### src/rtl/isi_gain_pkg.sv
// Shared helpers for the ISI gain expander: derived widths and the S2 result classes.
package isi_gain_pkg;

   localparam logic [1:0] CLS_OK   = 2'd0;
   localparam logic [1:0] CLS_COMP = 2'd1;
   localparam logic [1:0] CLS_OVF  = 2'd2;
   localparam logic [1:0] CLS_ZERO = 2'd3;

   function automatic int bit_g(input int g_max);
      return $clog2(g_max + 1);
   endfunction

   function automatic int bit_y(input int g_max);
      return $clog2(g_max);
   endfunction

   function automatic int bit_ch(input int nch);
      return (nch > 1) ? $clog2(nch) : 1;
   endfunction

   // Zero-x outranks overflow, which outranks the compensation flags.
   function automatic logic [1:0] classify(input logic zx, input logic ovf, input logic comp);
      if (zx)        return CLS_ZERO;
      else if (ovf)  return CLS_OVF;
      else if (comp) return CLS_COMP;
      else           return CLS_OK;
   endfunction

endpackage

### src/rtl/isi_gain_expand_if.sv
// Input/output stream bundle of the ISI gain expander; master drives beats, slave is the expander.
interface isi_gain_expand_if #(
   parameter int BIT_ISI = 8,
   parameter int BIT_CH  = 2,
   parameter int BIT_Y   = 3
);
   logic               in_valid;
   logic               in_ready;
   logic [BIT_CH-1:0]  in_ch;
   logic [BIT_ISI-1:0] isi_x;
   logic [BIT_Y-1:0]   isi_y;
   logic               comp_addr_x;
   logic               comp_addr_y;
   logic               out_valid;
   logic               out_ready;
   logic [BIT_CH-1:0]  out_ch;
   logic [BIT_ISI-1:0] isi_z;
   logic               out_sat;

   modport master (
      output in_valid, in_ch, isi_x, isi_y, comp_addr_x, comp_addr_y, out_ready,
      input  in_ready, out_valid, out_ch, isi_z, out_sat
   );

   modport slave (
      input  in_valid, in_ch, isi_x, isi_y, comp_addr_x, comp_addr_y, out_ready,
      output in_ready, out_valid, out_ch, isi_z, out_sat
   );
endinterface

### src/rtl/isi_gain_cfg_regs.sv
// Per-channel gain register file; resets to G_MAX, ignores writes of 0 or above G_MAX.
module isi_gain_cfg_regs #(
   parameter int G_MAX  = 7,
   parameter int NCH    = 4,
   parameter int BIT_G  = 3,
   parameter int BIT_CH = 2
) (
   input  logic              clk,
   input  logic              clr_n,
   input  logic              we,
   input  logic [BIT_CH-1:0] wch,
   input  logic [BIT_G-1:0]  wdata,
   input  logic [BIT_CH-1:0] rch,
   output logic [BIT_G-1:0]  rdata
);
   logic [NCH-1:0][BIT_G-1:0] gain;
   logic                      wdata_ok;

   assign wdata_ok = (wdata != '0) && ({1'b0, wdata} <= (BIT_G+1)'(G_MAX));

   always_ff @(posedge clk or negedge clr_n) begin
      if (!clr_n) begin
         gain <= {NCH{BIT_G'(G_MAX)}};
      end else if (we && wdata_ok) begin
         for (int i = 0; i < NCH; i++)
            if (wch == BIT_CH'(i)) gain[i] <= wdata;
      end
   end

   // Unpopulated channel codes read back as G_MAX.
   always_comb begin
      rdata = BIT_G'(G_MAX);
      for (int i = 0; i < NCH; i++)
         if (rch == BIT_CH'(i)) rdata = gain[i];
   end
endmodule

### src/rtl/isi_gain_expand.sv
// Two-stage multi-channel ISI gain expander z = (x-1)*gain[ch] + 1 + y.
// Define ISI_GAIN_SAT_EN to saturate overflowing results instead of dropping them.
module isi_gain_expand
   import isi_gain_pkg::*;
#(
   parameter int BIT_ISI = 8,
   parameter int G_MAX   = 7,
   parameter int NCH     = 4,
   parameter int CNT_W   = 16,
   localparam int BIT_G  = bit_g(G_MAX),
   localparam int BIT_Y  = bit_y(G_MAX),
   localparam int BIT_CH = bit_ch(NCH)
) (
   input  logic              clk,
   input  logic              clr_n,
   input  logic              cfg_we,
   input  logic [BIT_CH-1:0] cfg_ch,
   input  logic [BIT_G-1:0]  cfg_gain,
   isi_gain_expand_if.slave  bus,
   output logic [CNT_W-1:0]  evt_cnt
);
   localparam int SW = BIT_ISI + BIT_G + 1;

   typedef struct packed {
      logic [BIT_CH-1:0] ch;
      logic [BIT_Y-1:0]  y;
      logic              comp;
      logic              zx;
      logic [SW-1:0]     p;
   } s1_t;

   s1_t              s1_d, s1_q;
   logic             s1_vld;
   logic [BIT_G-1:0] gain_rd;
   logic             stall;
   logic [SW-1:0]    sum;
   logic             ovf;
   logic [1:0]       cls;

   assign stall       = bus.out_valid & ~bus.out_ready;
   assign bus.in_ready = ~stall;

   isi_gain_cfg_regs #(.G_MAX(G_MAX), .NCH(NCH), .BIT_G(BIT_G), .BIT_CH(BIT_CH)) u_cfg (
      .clk   (clk),
      .clr_n (clr_n),
      .we    (cfg_we),
      .wch   (cfg_ch),
      .wdata (cfg_gain),
      .rch   (bus.in_ch),
      .rdata (gain_rd)
   );

   // Gain is read before this edge's write lands, so a same-cycle write never affects the beat.
   always_comb begin
      s1_d.ch   = bus.in_ch;
      s1_d.y    = bus.isi_y;
      s1_d.comp = bus.comp_addr_x | bus.comp_addr_y;
      s1_d.zx   = (bus.isi_x == '0);
      s1_d.p    = (SW'(bus.isi_x) - SW'(1)) * SW'(gain_rd);
   end

   always_ff @(posedge clk or negedge clr_n) begin
      if (!clr_n) begin
         s1_vld <= 1'b0;
         s1_q   <= '0;
      end else if (!stall) begin
         s1_vld <= bus.in_valid;
         if (bus.in_valid) s1_q <= s1_d;
      end
   end

   assign sum = s1_q.p + SW'(1) + SW'(s1_q.y);
   assign ovf = |sum[SW-1:BIT_ISI];
   assign cls = classify(s1_q.zx, ovf, s1_q.comp);

   always_ff @(posedge clk or negedge clr_n) begin
      if (!clr_n) begin
         bus.out_valid <= 1'b0;
         bus.out_ch    <= '0;
         bus.isi_z     <= '0;
      end else if (!stall) begin
         bus.out_valid <= 1'b0;
         if (s1_vld) begin
            case (cls)
               CLS_OK: begin
                  bus.out_valid <= 1'b1;
                  bus.isi_z     <= sum[BIT_ISI-1:0];
                  bus.out_ch    <= s1_q.ch;
               end
               CLS_COMP: begin
                  bus.isi_z     <= sum[BIT_ISI-1:0];
                  bus.out_ch    <= s1_q.ch;
               end
`ifdef ISI_GAIN_SAT_EN
               CLS_OVF: begin
                  bus.out_valid <= ~s1_q.comp;
                  bus.isi_z     <= '1;
                  bus.out_ch    <= s1_q.ch;
               end
`endif
               default: ;
            endcase
         end
      end
   end

`ifdef ISI_GAIN_SAT_EN
   logic sat_q;
   assign bus.out_sat = sat_q;

   always_ff @(posedge clk or negedge clr_n) begin
      if (!clr_n)                               sat_q <= 1'b0;
      else if (!stall && s1_vld && cls == CLS_OK)  sat_q <= 1'b0;
      else if (!stall && s1_vld && cls == CLS_OVF) sat_q <= 1'b1;
   end
`else
   assign bus.out_sat = 1'b0;
`endif

   always_ff @(posedge clk or negedge clr_n) begin
      if (!clr_n)
         evt_cnt <= '0;
      else if (!stall && s1_vld && (cls == CLS_ZERO || cls == CLS_OVF) && evt_cnt != '1)
         evt_cnt <= evt_cnt + CNT_W'(1);
   end
endmodule
### src/flat_wrapper.sv
// flat-port wrapper written by rule: the top's interface ports become plain ports
module isi_gain_expand_flat import isi_gain_pkg::*;
#(
   parameter int BIT_ISI = 8,
   parameter int G_MAX   = 7,
   parameter int NCH     = 4,
   parameter int CNT_W   = 16,
   localparam int BIT_G  = bit_g(G_MAX),
   localparam int BIT_Y  = bit_y(G_MAX),
   localparam int BIT_CH = bit_ch(NCH)
)
  (clk, clr_n, cfg_we, cfg_ch, cfg_gain, evt_cnt, bus_in_valid, bus_in_ch, bus_isi_x, bus_isi_y, bus_comp_addr_x, bus_comp_addr_y, bus_out_ready, bus_in_ready, bus_out_valid, bus_out_ch, bus_isi_z, bus_out_sat);
  isi_gain_expand_if #(.BIT_ISI(BIT_ISI)) bus_i ();
  input  logic clk;
  input  logic clr_n;
  input  logic cfg_we;
  input  logic [BIT_CH-1:0] cfg_ch;
  input  logic [BIT_G-1:0] cfg_gain;
  output logic [CNT_W-1:0] evt_cnt;
  input wire logic [$bits(bus_i.in_valid)-1:0] bus_in_valid;
  input wire logic [$bits(bus_i.in_ch)-1:0] bus_in_ch;
  input wire logic [$bits(bus_i.isi_x)-1:0] bus_isi_x;
  input wire logic [$bits(bus_i.isi_y)-1:0] bus_isi_y;
  input wire logic [$bits(bus_i.comp_addr_x)-1:0] bus_comp_addr_x;
  input wire logic [$bits(bus_i.comp_addr_y)-1:0] bus_comp_addr_y;
  input wire logic [$bits(bus_i.out_ready)-1:0] bus_out_ready;
  output wire logic [$bits(bus_i.in_ready)-1:0] bus_in_ready;
  output wire logic [$bits(bus_i.out_valid)-1:0] bus_out_valid;
  output wire logic [$bits(bus_i.out_ch)-1:0] bus_out_ch;
  output wire logic [$bits(bus_i.isi_z)-1:0] bus_isi_z;
  output wire logic [$bits(bus_i.out_sat)-1:0] bus_out_sat;
  assign bus_i.in_valid = bus_in_valid;
  assign bus_i.in_ch = bus_in_ch;
  assign bus_i.isi_x = bus_isi_x;
  assign bus_i.isi_y = bus_isi_y;
  assign bus_i.comp_addr_x = bus_comp_addr_x;
  assign bus_i.comp_addr_y = bus_comp_addr_y;
  assign bus_i.out_ready = bus_out_ready;
  assign bus_in_ready = bus_i.in_ready;
  assign bus_out_valid = bus_i.out_valid;
  assign bus_out_ch = bus_i.out_ch;
  assign bus_isi_z = bus_i.isi_z;
  assign bus_out_sat = bus_i.out_sat;
  isi_gain_expand #(.BIT_ISI(BIT_ISI), .G_MAX(G_MAX), .NCH(NCH), .CNT_W(CNT_W)) u_core (.clk(clk), .clr_n(clr_n), .cfg_we(cfg_we), .cfg_ch(cfg_ch), .cfg_gain(cfg_gain), .bus(bus_i), .evt_cnt(evt_cnt));
endmodule
### config.mk
export PLATFORM = ihp-sg13g2
export DESIGN_NAME = isi_gain_expand_flat
export DESIGN_NICKNAME = d
export VERILOG_FILES = /design/src/rtl/isi_gain_pkg.sv /design/src/rtl/isi_gain_expand_if.sv /design/src/rtl/isi_gain_cfg_regs.sv /design/src/rtl/isi_gain_expand.sv /design/src/flat_wrapper.sv
export SDC_FILE = /design/constraint.sdc
export NUM_CORES = 1
export LEC_CHECK = 0
export CAP_MARGIN = 20
export CORE_MARGIN = 25
export CORE_UTILIZATION = 60
export DETAILED_ROUTE_END_ITERATION = 10
export DONT_BUFFER_PORTS = 1
export HOLD_SLACK_MARGIN = 0.02
export PLACE_DENSITY = 0.78
export SLEW_MARGIN = 20
export SYNTH_ARGS = -nofsm -noshare
export SYNTH_HDL_FRONTEND = slang
export SYNTH_SLANG_ARGS = --single-unit
### constraint.sdc
create_clock -name clk -period 2.3 [get_ports clk]
set_input_delay 0.115 -clock clk [delete_from_list [all_inputs] [get_ports clk]]
set_output_delay 0.115 -clock clk [all_outputs]
set_load 0.01 [all_outputs]
# Word level (Yosys, flattened, before mapping)
# Index checks and enable logic that the tools add are counted.
[word_totals]
ff_bits = 59
latch_bits = 0
mem_bits_rw = 0
romBits = 0
inputBits = 25
out_inout_bits = 29
elab_cells = 61
mem_count = 0
[classes]
add_sub_neg = 4
mul = 1
div_mod_pow = 0
n_lt_le_gt_ge = 0
eq_ne = 10
shift = 0
n_mux = 9
n_bitwise = 4
n_reduce_logical = 19
[ops]
columns = ["cell", "count"]
rows = [
  ["$add A16 B1 Y16 const B", 1],
  ["$ne A16 B16 Y1 const B", 1],
  ["$add A12 B1 Y12 const B", 1],
  ["$add A12 B3 Y12", 1],
  ["$eq A2 B2 Y1 const B", 6],
  ["$mul A12 B3 Y12", 1],
  ["$mux W3", 4],
  ["$reduce_and A2 Y1", 5],
  ["$sub A8 B1 Y9 const B", 1],
  ["$logic_not A8 Y1", 1],
  ["$eq A2 B1 Y1 const B", 3],
  ["$logic_not A2 Y1", 3],
  ["$logic_and A1 B1 Y1", 4],
  ["$mux W2", 2],
  ["$reduce_or A4 Y1", 1],
  ["$mux W1", 3],
  ["$reduce_and A3 Y1", 1],
  ["$reduce_bool A3 Y1", 1],
  ["$not A1 Y1", 2],
  ["$reduce_or A2 Y1", 1],
  ["$and A1 B1 Y1", 1],
  ["$logic_not A1 Y1", 1],
  ["$logic_or A1 B1 Y1", 1],
  ["$or A1 B1 Y1", 1],
]

# Depth between registers and ports, before layout
# Gate-level depths: netlist of the first run.
[depth]
word_depth = 9
ltp_mapped = 15
depth_no_buf = 12

# Hierarchy
# Synthesis of the first run repeated with hierarchy kept, for this count alone.
[hier_totals]
cells_unflattened = 521
hier_area_um2 = 7610.8
[modules_own_cells]
columns = ["mod", "n_inst", "cells_per_inst", "area_per_inst_um2", "seq_area_each_um2"]
rows = [
  ["isi_gain_expand", 1, 460, 6504.3, 2302.5],
  ["isi_gain_cfg_regs", 1, 61, 1106.4, 587.9],
]

# Least setup slack after synthesis of the first run
# No wires, ideal clock.
[synth_path]
path_type = "in2reg"
startpoint = "input port bus_in_ch[0]"
endpoint = "register u_core.s1_q[9] (netlist name)"
setup_time_ps = 126
arrival_ps = 1802
t_required_ps = 2174
setup_slack_ps = 371
path_stages = 13
path_buffers = 1
cell_sequence = "buf_16 -> mux4_1 -> nor2b_2 -> a21o_1 -> a221oi_1 -> xnor2_1 -> a221oi_1 -> nor2b_1 -> nor4_2 -> nor3_1 -> nor4_2 -> or4_1 -> nand3_1"
[synth_via]
elab_chain_cells = 6
elab_cells_between_ends = 9
cone_classes = "mul: 1; eq/ne: 3; mux: 4; reduce/logical: 1"
[synth_rtl]
columns = ["element", "line", "source"]
rows = [
  ["start: declaration", "flat_wrapper.sv:21", "input wire logic [$bits(bus_i.in_ch)-1:0] bus_in_ch;"],
  ["$logic_not A2 Y1", "isi_gain_cfg_regs.sv:34", "if (rch == BIT_CH'(i)) rdata = gain[i];"],
  ["$mux W3 (3 in series)", "isi_gain_cfg_regs.sv:34", ""],
  ["$mux W3 (*)", "isi_gain_cfg_regs.sv:34", ""],
  ["$mul A12 B3 Y12 (*)", "isi_gain_expand.sv:59", "s1_d.p = (SW'(bus.isi_x) - SW'(1)) * SW'(gain_rd);"],
  ["end signal: assignment", "isi_gain_expand.sv:65", "s1_q <= '0;"],
  ["end signal: assignment", "isi_gain_expand.sv:68", "if (bus.in_valid) s1_q <= s1_d;"],
  ["end: declaration", "isi_gain_expand.sv:32", "s1_t s1_d, s1_q;"],
]
# Every way passes the cells marked *; elsewhere a longest branch is shown, timed or not.
# A chain may end at the register's enable or synchronous reset.

# Worst setup path after layout of the first run
[layout_path]
startpoint = "register u_core.u_cfg.gain[10] (netlist name)"
endpoint = "register u_core.s1_q[8] (netlist name)"
[layout_via]
elab_chain_cells = 2
[layout_rtl]
columns = ["element", "line", "source"]
rows = [
  ["start: declaration", "isi_gain_cfg_regs.sv:16", "logic [NCH-1:0][BIT_G-1:0] gain;"],
  ["start signal: assignment", "isi_gain_cfg_regs.sv:23", "gain <= {NCH{BIT_G'(G_MAX)}};"],
  ["start signal: indexed assignment", "isi_gain_cfg_regs.sv:26", "if (wch == BIT_CH'(i)) gain[i] <= wdata;"],
  ["$mux W3", "isi_gain_cfg_regs.sv:34", ""],
  ["$mul A12 B3 Y12", "isi_gain_expand.sv:59", ""],
]
# Every way passes these cells.

==> summary.md, run 1 <==
| Metric | Value |
|---|---|
| Status | finished, violations left |
| Failing checks | fanout limit |
| RSZ-0062 raised after global routing | yes |
| Peak supply drop | 7.82 mV |
| Drt initial violations | 258 |
| Final WS setup | 0.0696 ns |
| First-pass GRT wire length | 21900 microns |
| Setup CP Type | reg2reg |
| Antenna fix cells | 0 |
| Pin count of the biggest net entering global routing | 60 |
| Fmax | 0.448 GHz |
| Mux contribution to synthesized area | 0.0618 |
| Final hold vios | 0 |
| Worst Hold Class | in2reg |
| Post-synth top cells | dfrbpq_1 (59), nor2_1 (50), o21ai_1 (47) |
| Port buffer count | 0 |
| Final WL | 14300 microns |
| Drc violations | 0 |
| Seq/Total Area, Yosys | 0.388 |
| Clock-pin slew on the worst setup and hold paths | 0.03 ns |
| Unique masters post-synth | 38 |
| Worst Path Arrival | 2.43 ns |
| Clk Latency, worst-skew pair | approximately 0.33 ns |
| Syn avg cell area | 15.3 sq um |
| Crit. End Element | flip-flop |
| Top cells by area, synth | dfrbpq_1 (39%), xnor2_1 (8.0%), o21ai_1 (5.7%) |
| Fin area | 8290 sq um |
| First-pass iteration count of the detailed router | 4 |
| PwrDens | ~460 nW/um^2 |
| Num Clock Sinks | 59 |
| Mapped Cells | 488 |
| Share of layout cells above drive strength 1 | 0.0882 |
| Placed cell area | 7230 sq um |
| Worst Tran Pin Value | 0.343 ns |
| Final setup violation count | 0 |
| Initial core utilization | 0.614 |
| Clk_skew | between 0.008 and 0.009 ns |
| GRT Overall Usage | 0.0716 |
| LEAKAGE | 305 nW |
| Max cap viols | 0 |
| Dpl hpwl | 10100 microns |
| Antenna violations before repair | 0 |
| Largest family of logic cells by synthesized area | simple AND/OR/NAND/NOR gates |
| Final Cycle Share | 0.970 |
| Worst path required time | roughly 2.5 ns |
| Num rows | 29 |
| Tmin final | 2.23 ns |
| Top-count cell post-synth | dfrbpq_1 |
| Area delta synth->final | 11.2% |
| Antenna viol nets, final | 0 |
| Mapped Area | between 7000 and 8000 sq um |
| Vias | 3678 |
| Full die area | 26100 sq um |
| Synthesis-stage register bit count | 59 |
| Overflow left after global routing | 0 |
| Worst slack at placement | 0.0506 ns |
| Crit Path Max Fanout | 7 |
| Clock Tree Buf Depth | 2 |
| Ports | 54 |
| Net count, final | 566 |
| Simple-gate share of the synthesized area | 0.249 |
| Area share of the largest cell type after synthesis | 0.388 |
| DIE HEIGHT | ~160 microns |
| Syn nets | 513 |
| Compound-gate portion of the synthesized area | 0.139 |
| Inserted Clock Buffers | 17 |
| Max-fanout violation count | 1 |
| Root Driver | buf_4 |
| Routed vias/inst | ~6.8 |
| Core Area | 12200 sq um |
| Wirelength per Cell | approximately 26 microns |
| Ys flop type | dfrbpq_1 |
| Syn. warnings | 1 |
| Startpoint types | flip-flop |
| Routability Congestion | 0.507 |
| Slew Limit Headroom | 0.863 |
| Post-synthesis xor/xnor area fraction | 0.0915 |
| Pins Over Slew Limit | 0 |
| TAP cells | 0 |
| Vias in the first global route | 3483 |
| H-tree levels | 4 |
| TritonCTS clock tree | done |
| DIE WIDTH | about 160 microns |
| Largest area contributor in the netlist | dfrbpq_1 |
## critical path, stage by stage, from the launching register on
cell	delay, ns
dfrbpq_2	0.19
mux4_1	0.29
buf_8	0.12
buf_1	0.08
a21oi_1	0.08
nand2_1	0.08
and4_1	0.12
xnor2_1	0.10
a221oi_1	0.23
nor3_2	0.08
nor4_2	0.17
buf_1	0.12
nor3_1	0.05
nor4_2	0.17
xnor2_1	0.14
o21ai_1	0.07
## worst paths after layout
kind	end	cells past startpoint	from	slack [ns]
min	u_core.u_cfg.gain[10]	3	cfg_ch[0]	0.02
min reg2reg	u_core.u_cfg.gain[6]	2	u_core.u_cfg.gain[6]	0.29
max	u_core.s1_q[8]	15	u_core.u_cfg.gain[10]	0.07
min in group asynchronous	u_core.s1_vld	1	clr_n	0.33
max reg2reg	u_core.s1_q[8]	15	u_core.u_cfg.gain[10]	0.07
max in group asynchronous	u_core.bus.out_ch[0]	4	clr_n	1.20
## cell usage in the layout, fill, tap and decap left out, drive strengths merged, types with 9 or more instances in the layout
cell and count:
mux2 17, buf 66, a21o 12, nor2b 11, dlygate4sd3 23, o21ai 47, nor2 51, nor3 21
a221oi 11, nand4 15, and2 12, xnor2 41, dfrbpq 59, nand2 36, a21oi 22, inv 24
a22oi 9, nand3 16
## cell type report
type	instances	area (sq um)
clock buffer	17	392
clock inverter	5	27.2
multi-input combinational	371	4050
fill	537	3860
tie	1	7.26
inverter	19	116
sequential	59	2900
timing repair buffer	72	797
## cell families after synthesis
group,after synthesis
DFF,59
muxes,21
buffers and inverters,57
AOI/OAI and AO/OA,101
other,1
and+or+nand+nor,202
xor gates and xnor gates,47
## registers in the layout, indices dropped and copies added (netlist names)
register	count
u_core.bus.isi_z	8
u_core.evt_cnt	16
u_core.s1_vld	1
u_core.bus.out_ch	2
u_core.bus.out_valid	1
u_core.u_cfg.gain	12
u_core.s1_q	19
## what timing repair did
item / in CTS / in global routing
hold buffers: 22 / 1
resized for setup: 0 / 19
setup endpoints to repair: 0 / 5
setup buffers: 0 / 15
hold endpoints to repair: 83 / 1
## routing by layer
layer / GRT usage / vias to the layer above / wire (microns)
Metal2: 0.183 / 1683 / 7460
Metal5: 0 / - / 0
Metal1: - / 1868 / -
Metal3: 0.111 / 127 / 6240
Metal4: 0 / 0 / 618
## metrics by stage
step | total power [mW] | setup TNS (ns) | util | instances | hold slack [ns]
final | 3.82 | 0 | 0.682 | 544 | 0.0227
after global routing | 4.04 | -0.334 | 0.682 | 544 | 0.0207
after CTS | 3.76 | 0 | 0.659 | 519 | 0.0294
after detailed placement | 2.88 | 0 | 0.595 | 475 | 0.194
after global placement | 2.84 | 0 | 0.595 | 475 | 0.193
after floorplan | 2.71 | 0 | - | 488 | 0.187
## where the power goes
part / switching [mW] / internal [mW] / total, mW
combinational: 0.523 / 0.506 / 1.03
sequential: 0.191 / 1.77 / 1.96
clock: 0.302 / 0.529 / 0.832
total: 1.02 / 2.81 / 3.82
Note: power is estimated with default switching activity, not from simulation.
==> run 2, diff against run 1 <==
CORE_UTILIZATION = 25   (was 60)
PLACE_DENSITY = default   (was 0.78)
==> summary.md, run 2 (synthesized netlist as in run 1, its figures left out) <==
| Metric | Value |
|---|---|
| Max cap viols | 0 (unchanged) |
| Internal Power | 3.31 mW (was 2.81 mW) |
| Critical R2R Launch | u_core.u_cfg.gain[1] (was u_core.u_cfg.gain[10]) |
| Dpl hpwl | 10900 microns (was 10100 microns) |
| Num Clock Sinks | 59 (unchanged) |
| Final hold vios | 0 (unchanged) |
| Clk_skew | 0.00767 ns (was 0.00896 ns) |
| DIE HEIGHT | 223 microns (was 161 microns) |
| Pin count of the biggest net entering global routing | 36 (was 60) |
| Port buffer count | 0 (unchanged) |
| Overflow left after global routing | 0 (unchanged) |
| GRT Overall Usage | 0.0402 (was 0.0716) |
| Antenna violations before repair | 0 (unchanged) |
| Final setup violation count | 0 (unchanged) |
| Worst hold slack | 0.0169 ns (was 0.0227 ns) |
| PwrDens | 511 nW/um^2 (was 461 nW/um^2) |
| Combinational Power Share | 0.227 (was 0.269) |
| Peak supply drop | 5.01 mV (was 7.82 mV) |
| Power, Total | 4.39 mW (was 3.82 mW) |
| Setup TNS | 0 ns (unchanged) |
| Final WS setup | 0.126 ns (was 0.0696 ns) |
| Ports | 54 (unchanged) |
| Core Area | 29200 sq um (was 12200 sq um) |
| Initial core utilization | 0.255 (was 0.614) |
| Routability Congestion | 0.488 (was 0.507) |
| Final Cycle Share | 0.945 (was 0.970) |
| Crit Path Max Fanout | 4 (was 7) |
| First-pass GRT wire length | 22600 microns (was 21900 microns) |
| Failing checks | fanout limit (unchanged) |
| Status | finished, violations left (unchanged) |
| TAP cells | 0 (unchanged) |
| Setup CP Type | reg2reg (unchanged) |
| Slew Limit Headroom | 0.869 (was 0.863) |
| Fin area | 8610 sq um (was 8290 sq um) |
| Sw Share | 0.247 (was 0.266) |
| Startpoint types | flip-flop (unchanged) |
| Clock share of power | 0.326 (was 0.217) |
| Largest regs | u_core.s1_q: 19 flops, u_core.evt_cnt: 16 flops, u_core.u_cfg.gain: 12 flops (unchanged) |
| H-tree levels | 4 (unchanged) |
| Antenna viol nets, final | 0 (unchanged) |
| Crit. End Element | flip-flop (unchanged) |
| First-pass iteration count of the detailed router | 4 (unchanged) |
| Critical Path Source | u_core.u_cfg.gain[1] (was u_core.u_cfg.gain[10]) |
| HP Start | bus_isi_x[1] (was cfg_ch[0]) |
| Clock Tree Buf Depth | 2 (unchanged) |
| Seq pwr share | 0.448 (was 0.514) |
| Clock-pin slew on the worst setup and hold paths | 0.03 ns (about the same) |
| Final WL | 15000 microns (was 14300 microns) |
| Vias in the first global route | 3516 (was 3483) |
| Wirelength per Cell | 27.5 microns (was 26.3 microns) |
| Clk Latency, worst-skew pair | 0.29 ns (was 0.33 ns) |
| Vias | 3526 (was 3678) |
| Pins Over Slew Limit | 0 (unchanged) |
| Area delta synth->final | 15.4% (was 11.2%) |
| Worst Path Arrival | 2.35 ns (was 2.43 ns) |
| DIE WIDTH | 223 microns (was 161 microns) |
| Antenna fix cells | 0 (unchanged) |
| Drc violations | 0 (unchanged) |
| Max-fanout violation count | 1 (unchanged) |
| Drt initial violations | 109 (was 258) |
| Highest-count cells in the layout ignoring fill and taps | dfrbpq_1 (59), nor2_1 (49), o21ai_1 (47) (was dfrbpq_1 (52), nor2_1 (50), o21ai_1 (47)) |
| Placed cell area | 7320 sq um (was 7230 sq um) |
| Root Driver | buf_8 (was buf_4) |
| Non-Filler Instances | 546 (was 544) |
| Tmin final | 2.17 ns (was 2.23 ns) |
| Metal3 WL | 6660 microns (was 6240 microns) |
| Full die area | 49600 sq um (was 26100 sq um) |
| Worst Hold Class | in2reg (unchanged) |
| Share of layout cells above drive strength 1 | 0.0824 (was 0.0882) |
| TritonCTS clock tree | done (unchanged) |
| Worst Tran Pin Value | 0.328 ns (was 0.343 ns) |
| Net count, final | 568 (was 566) |
| Max reg flops | 19 (unchanged) |
| Psw | 1.09 mW (was 1.02 mW) |
| Worst slack at placement | 0.0955 ns (was 0.0506 ns) |
| DR top layer | Metal4 (unchanged) |
| DR WL Metal4 | 190 microns (was 618 microns) |
| Worst path required time | 2.47 ns (was 2.50 ns) |
| Fmax | 0.460 GHz (was 0.448 GHz) |
| Placed cell count | 484 (was 475) |
| Inserted Clock Buffers | 17 (unchanged) |
| Routed vias/inst | 6.46 (was 6.76) |
| LEAKAGE | 1340 nW (was 305 nW) |
| Wire length on Metal2 | 8140 microns (was 7460 microns) |
| Most flop-heavy register | u_core.s1_q (unchanged) |
| Core Util, Final | 0.294 (was 0.682) |
| Num rows | 45 (was 29) |
| Commonest non-fill, non-tap cell in the layout | dfrbpq_1 (unchanged) |
## run 2: cell count changes in the layout (fill, tap and decap cells not counted), sizes merged
cell / delta
buf: +5
dlygate4sd3: -3
## run 2: worst max-delay path, cell delays in order (launching register included)
cell and delay (ns):
dfrbpq_1 0.20, mux4_1 0.20, buf_2 0.10, buf_1 0.08
nor2b_2 0.06, a21o_1 0.13, a221oi_1 0.17, buf_2 0.13
xor2_1 0.07, a221oi_1 0.15, nor3_2 0.08, nor4_2 0.17
o21ai_1 0.11, nor4_2 0.22, xnor2_1 0.14, o21ai_1 0.07
## run 2: layer usage
| metal | GRT usage | vias to the layer above |
|---|---|---|
| Metal1 | - | 1866 |
| Metal2 | 0.0971 | 1620 |
| Metal3 | 0.0669 | 40 |
| Metal4 | 0 | 0 |
| Metal5 | 0 | - |
## run 2: final cells by class
class	count	area [sq um]
Clock inverter	5	27.2
Multi-Input combinational cell	371	4050
Timing Repair Buffer	74	766
Clock buffer	17	749
Fill cell	1960	20600
Tie cell	1	7.26
Sequential cell	59	2890
Inverter	19	112
## run 2: timing repair
action | CTS | global route
resized for setup | 0 | 11
hold buffers | 20 | 0
setup buffers | 0 | 11
hold endpoints to repair | 39 | 0
endpoints found under the setup margin | 0 | 8
## run 2: final timing paths
path	endpoint	slack, ns	depth (start not counted)
min in group asynchronous	u_core.s1_q[14]	0.48	1
worst min-delay path	u_core.s1_q[2]	0.02	3
worst max register to register	u_core.s1_q[8]	0.13	15
max in group asynchronous	u_core.s1_q[18]	1.30	4
worst min register to register	u_core.bus.out_valid	0.28	1
worst max-delay path	u_core.s1_q[8]	0.13	15
## run 2: power by group through the flow
stage               combinational [mW]  clock, mW  sequential (mW)
floorplan                        0.812          0             1.90
global placement                 0.913          0             1.99
detailed placement               0.917          0             2.00
CTS                              0.958       1.46             1.99
global route                      1.11       1.50             2.01
finish                           0.995       1.43             1.97
==> run 3, diff against run 2 <==
clock period = 2.2 ns   (was 2.3 ns; I/O delays follow)
==> summary.md, run 3 (synthesized netlist as in run 1, its figures left out) <==
| Metric | Value |
|---|---|
| Status | finished, violations left (unchanged) |
| Failing checks | fanout limit (unchanged) |
| Final hold vios | 0 (unchanged) |
| Max incr delay on CP | 0.21 ns (was 0.22 ns) |
| Area delta synth->final | 15.3% (was 15.4%) |
| Antenna violations before repair | 0 (unchanged) |
| Seq pwr share | 0.444 (was 0.448) |
| DIE WIDTH | 223 microns (unchanged) |
| Placed cell area | 7350 sq um (was 7320 sq um) |
| First-pass GRT wire length | 23900 microns (was 22600 microns) |
| Final setup violation count | 0 (unchanged) |
| Startpoint types | flip-flop (unchanged) |
| Clk Latency, worst-skew pair | 0.30 ns (was 0.29 ns) |
| LEAKAGE | 1330 nW (was 1340 nW) |
| PwrDens | 538 nW/um^2 (was 511 nW/um^2) |
| Final Cycle Share | 0.967 (was 0.945) |
| Net count, final | 570 (was 568) |
| Drc violations | 0 (unchanged) |
| Clock-pin slew on the worst setup and hold paths | 0.03 ns (about the same) |
| Clock share of power | 0.327 (was 0.326) |
| H-tree levels | 4 (unchanged) |
| Clock Tree Buf Depth | 2 (unchanged) |
| TritonCTS clock tree | done (unchanged) |
| Initial core utilization | 0.255 (unchanged) |
| Worst hold slack | 0.0122 ns (was 0.0169 ns) |
| Max cap viols | 0 (unchanged) |
| Drt initial violations | 224 (was 109) |
| Final WL | 15600 microns (was 15000 microns) |
| Root Driver | buf_8 (unchanged) |
| RSZ-0062 raised after global routing | yes |
| Clk_skew | 0.0127 ns (was 0.00767 ns) |
| Num Clock Sinks | 59 (unchanged) |
| Commonest non-fill, non-tap cell in the layout | dfrbpq_1 (unchanged) |
| DIE HEIGHT | 223 microns (unchanged) |
| Vias | 3602 (was 3526) |
| Highest-count cells in the layout ignoring fill and taps | dfrbpq_1 (55), nor2_1 (49), buf_1 (49) (was dfrbpq_1 (59), nor2_1 (49), o21ai_1 (47)) |
| Antenna fix cells | 0 (unchanged) |
| Combinational Power Share | 0.229 (was 0.227) |
| Buf+Inv Stages, Crit Path | 1 (was 3) |
| Non-Filler Instances | 548 (was 546) |
| Crit Path Max Fanout | 8 (was 4) |
| Placed cell count | 490 (was 484) |
| Port buffer count | 0 (unchanged) |
| Antenna viol nets, final | 0 (unchanged) |
| Fmax | 0.470 GHz (was 0.460 GHz) |
| Worst path required time | 2.37 ns (was 2.47 ns) |
| Worst path top cell family by delay | simple AND/OR/NAND/NOR gates (was compound AO/OA/AOI/OAI gates) |
| Worst Hold Class | in2reg (unchanged) |
| Routability Congestion | 0.487 (was 0.488) |
| Slowest library cell on the worst path | a221oi_1 (was nor4_2) |
| Peak supply drop | 4.07 mV (was 5.01 mV) |
| GRT Overall Usage | 0.0422 (was 0.0402) |
| Largest regs | u_core.s1_q: 19 flops, u_core.evt_cnt: 16 flops, u_core.u_cfg.gain: 12 flops (unchanged) |
| Slew Limit Headroom | 0.853 (was 0.869) |
| Routed vias/inst | 6.57 (was 6.46) |
| Max-fanout violation count | 1 (unchanged) |
| Fin area | 8590 sq um (was 8610 sq um) |
| Pins Over Slew Limit | 0 (unchanged) |
| Overflow left after global routing | 0 (unchanged) |
| Vias in the first global route | 3649 (was 3516) |
| Setup TNS | 0 ns (unchanged) |
| Worst Tran Pin Value | 0.368 ns (was 0.328 ns) |
| TAP cells | 0 (unchanged) |
| Psw | 1.17 mW (was 1.09 mW) |
| Tmin final | 2.13 ns (was 2.17 ns) |
| Pin count of the biggest net entering global routing | 42 (was 36) |
| Max reg flops | 19 (unchanged) |
| Internal Power | 3.46 mW (was 3.31 mW) |
| Inserted Clock Buffers | 17 (unchanged) |
| Ports | 54 (unchanged) |
| Worst Path Arrival | 2.30 ns (was 2.35 ns) |
| Num rows | 45 (unchanged) |
| Worst path cell trace | mux4_1 > buf_4 > mux2_1 > nand2_1 > and4_1 > xnor2_1 > a221oi_1 > nor3_2 > nor4_2 > o21ai_1 > nor4_2 > xnor2_1 > o21ai_1 (was mux4_1 > buf_2 > buf_1 > nor2b_2 > a21o_1 > a221oi_1 > buf_2 > xor2_1 > a221oi_1 > nor3_2 > nor4_2 > o21ai_1 > nor4_2 > xnor2_1 > o21ai_1) |
| First-pass iteration count of the detailed router | 4 (unchanged) |
| Core Area | 29200 sq um (unchanged) |
| Full die area | 49600 sq um (unchanged) |
| Power, Total | 4.63 mW (was 4.39 mW) |
| Dpl hpwl | 11300 microns (was 10900 microns) |
| Crit. End Element | flip-flop (unchanged) |
| Setup CP Type | reg2reg (unchanged) |
| Most flop-heavy register | u_core.s1_q (unchanged) |
| Share of layout cells above drive strength 1 | 0.0894 (was 0.0824) |
| Sw Share | 0.252 (was 0.247) |
| Wirelength per Cell | 28.4 microns (was 27.5 microns) |
run 3: changes by cell type in the layout (fill, tap and decap cells not counted), sizes merged:
| cell | before | now |
|---|---|---|
| buf | 71 | 77 |
| dlygate4sd3 | 20 | 16 |
run 3: layer usage:
metal,global-route usage,vias up,wire (microns)
Metal1,-,1864,-
Metal2,0.106,1676,8410
Metal3,0.0666,60,6830
Metal4,0,2,316
Metal5,0,-,19
run 3: what timing repair did:
item / in CTS / in global routing
endpoints found under the setup margin: 0 / 13
resized for setup: 0 / 18
hold buffers: 16 / 0
setup buffers: 0 / 11
endpoints found under the hold margin: 38 / 0
run 3: final cells by class:
type	instances	area, sq um
clock inverter	5	27.2
sequential	59	2900
tie	1	7.26
clock buffer	17	749
fill	1983	20600
inverter	19	112
timing repair buffer	76	737
multi-input combinational	371	4060
run 3: final timing paths:
path	from	endpoint	slack, ns	cells past startpoint
max	u_core.u_cfg.gain[11]	u_core.s1_q[8]	0.07	13
min	bus_isi_x[1]	u_core.s1_q[1]	0.01	2
max reg2reg	u_core.u_cfg.gain[11]	u_core.s1_q[8]	0.07	13
min reg2reg	u_core.u_cfg.gain[6]	u_core.u_cfg.gain[6]	0.28	2
max in group asynchronous	clr_n	u_core.u_cfg.gain[3]	1.12	4
min in group asynchronous	clr_n	u_core.s1_q[3]	0.38	1
run 3: per-stage QoR:
step	utilization	setup WS, ns
CTS	0.287	0.0168
detailed placement	0.251	0.00136
global route	0.294	-0.0534
finish	0.294	0.0724
global placement	0.251	0.0594
floorplan	-	0.276
run 3: power groups by stage:
stage	Sequential [mW]	Clock, mW	Combinational [mW]
3_5_place_dp	2.08	0	0.974
3_3_place_gp	2.08	0	0.961
6_report	2.05	1.51	1.06
5_1_grt	2.10	1.58	1.18
4_1_cts	2.07	1.54	1.02
2_1_floorplan	1.99	0	0.849
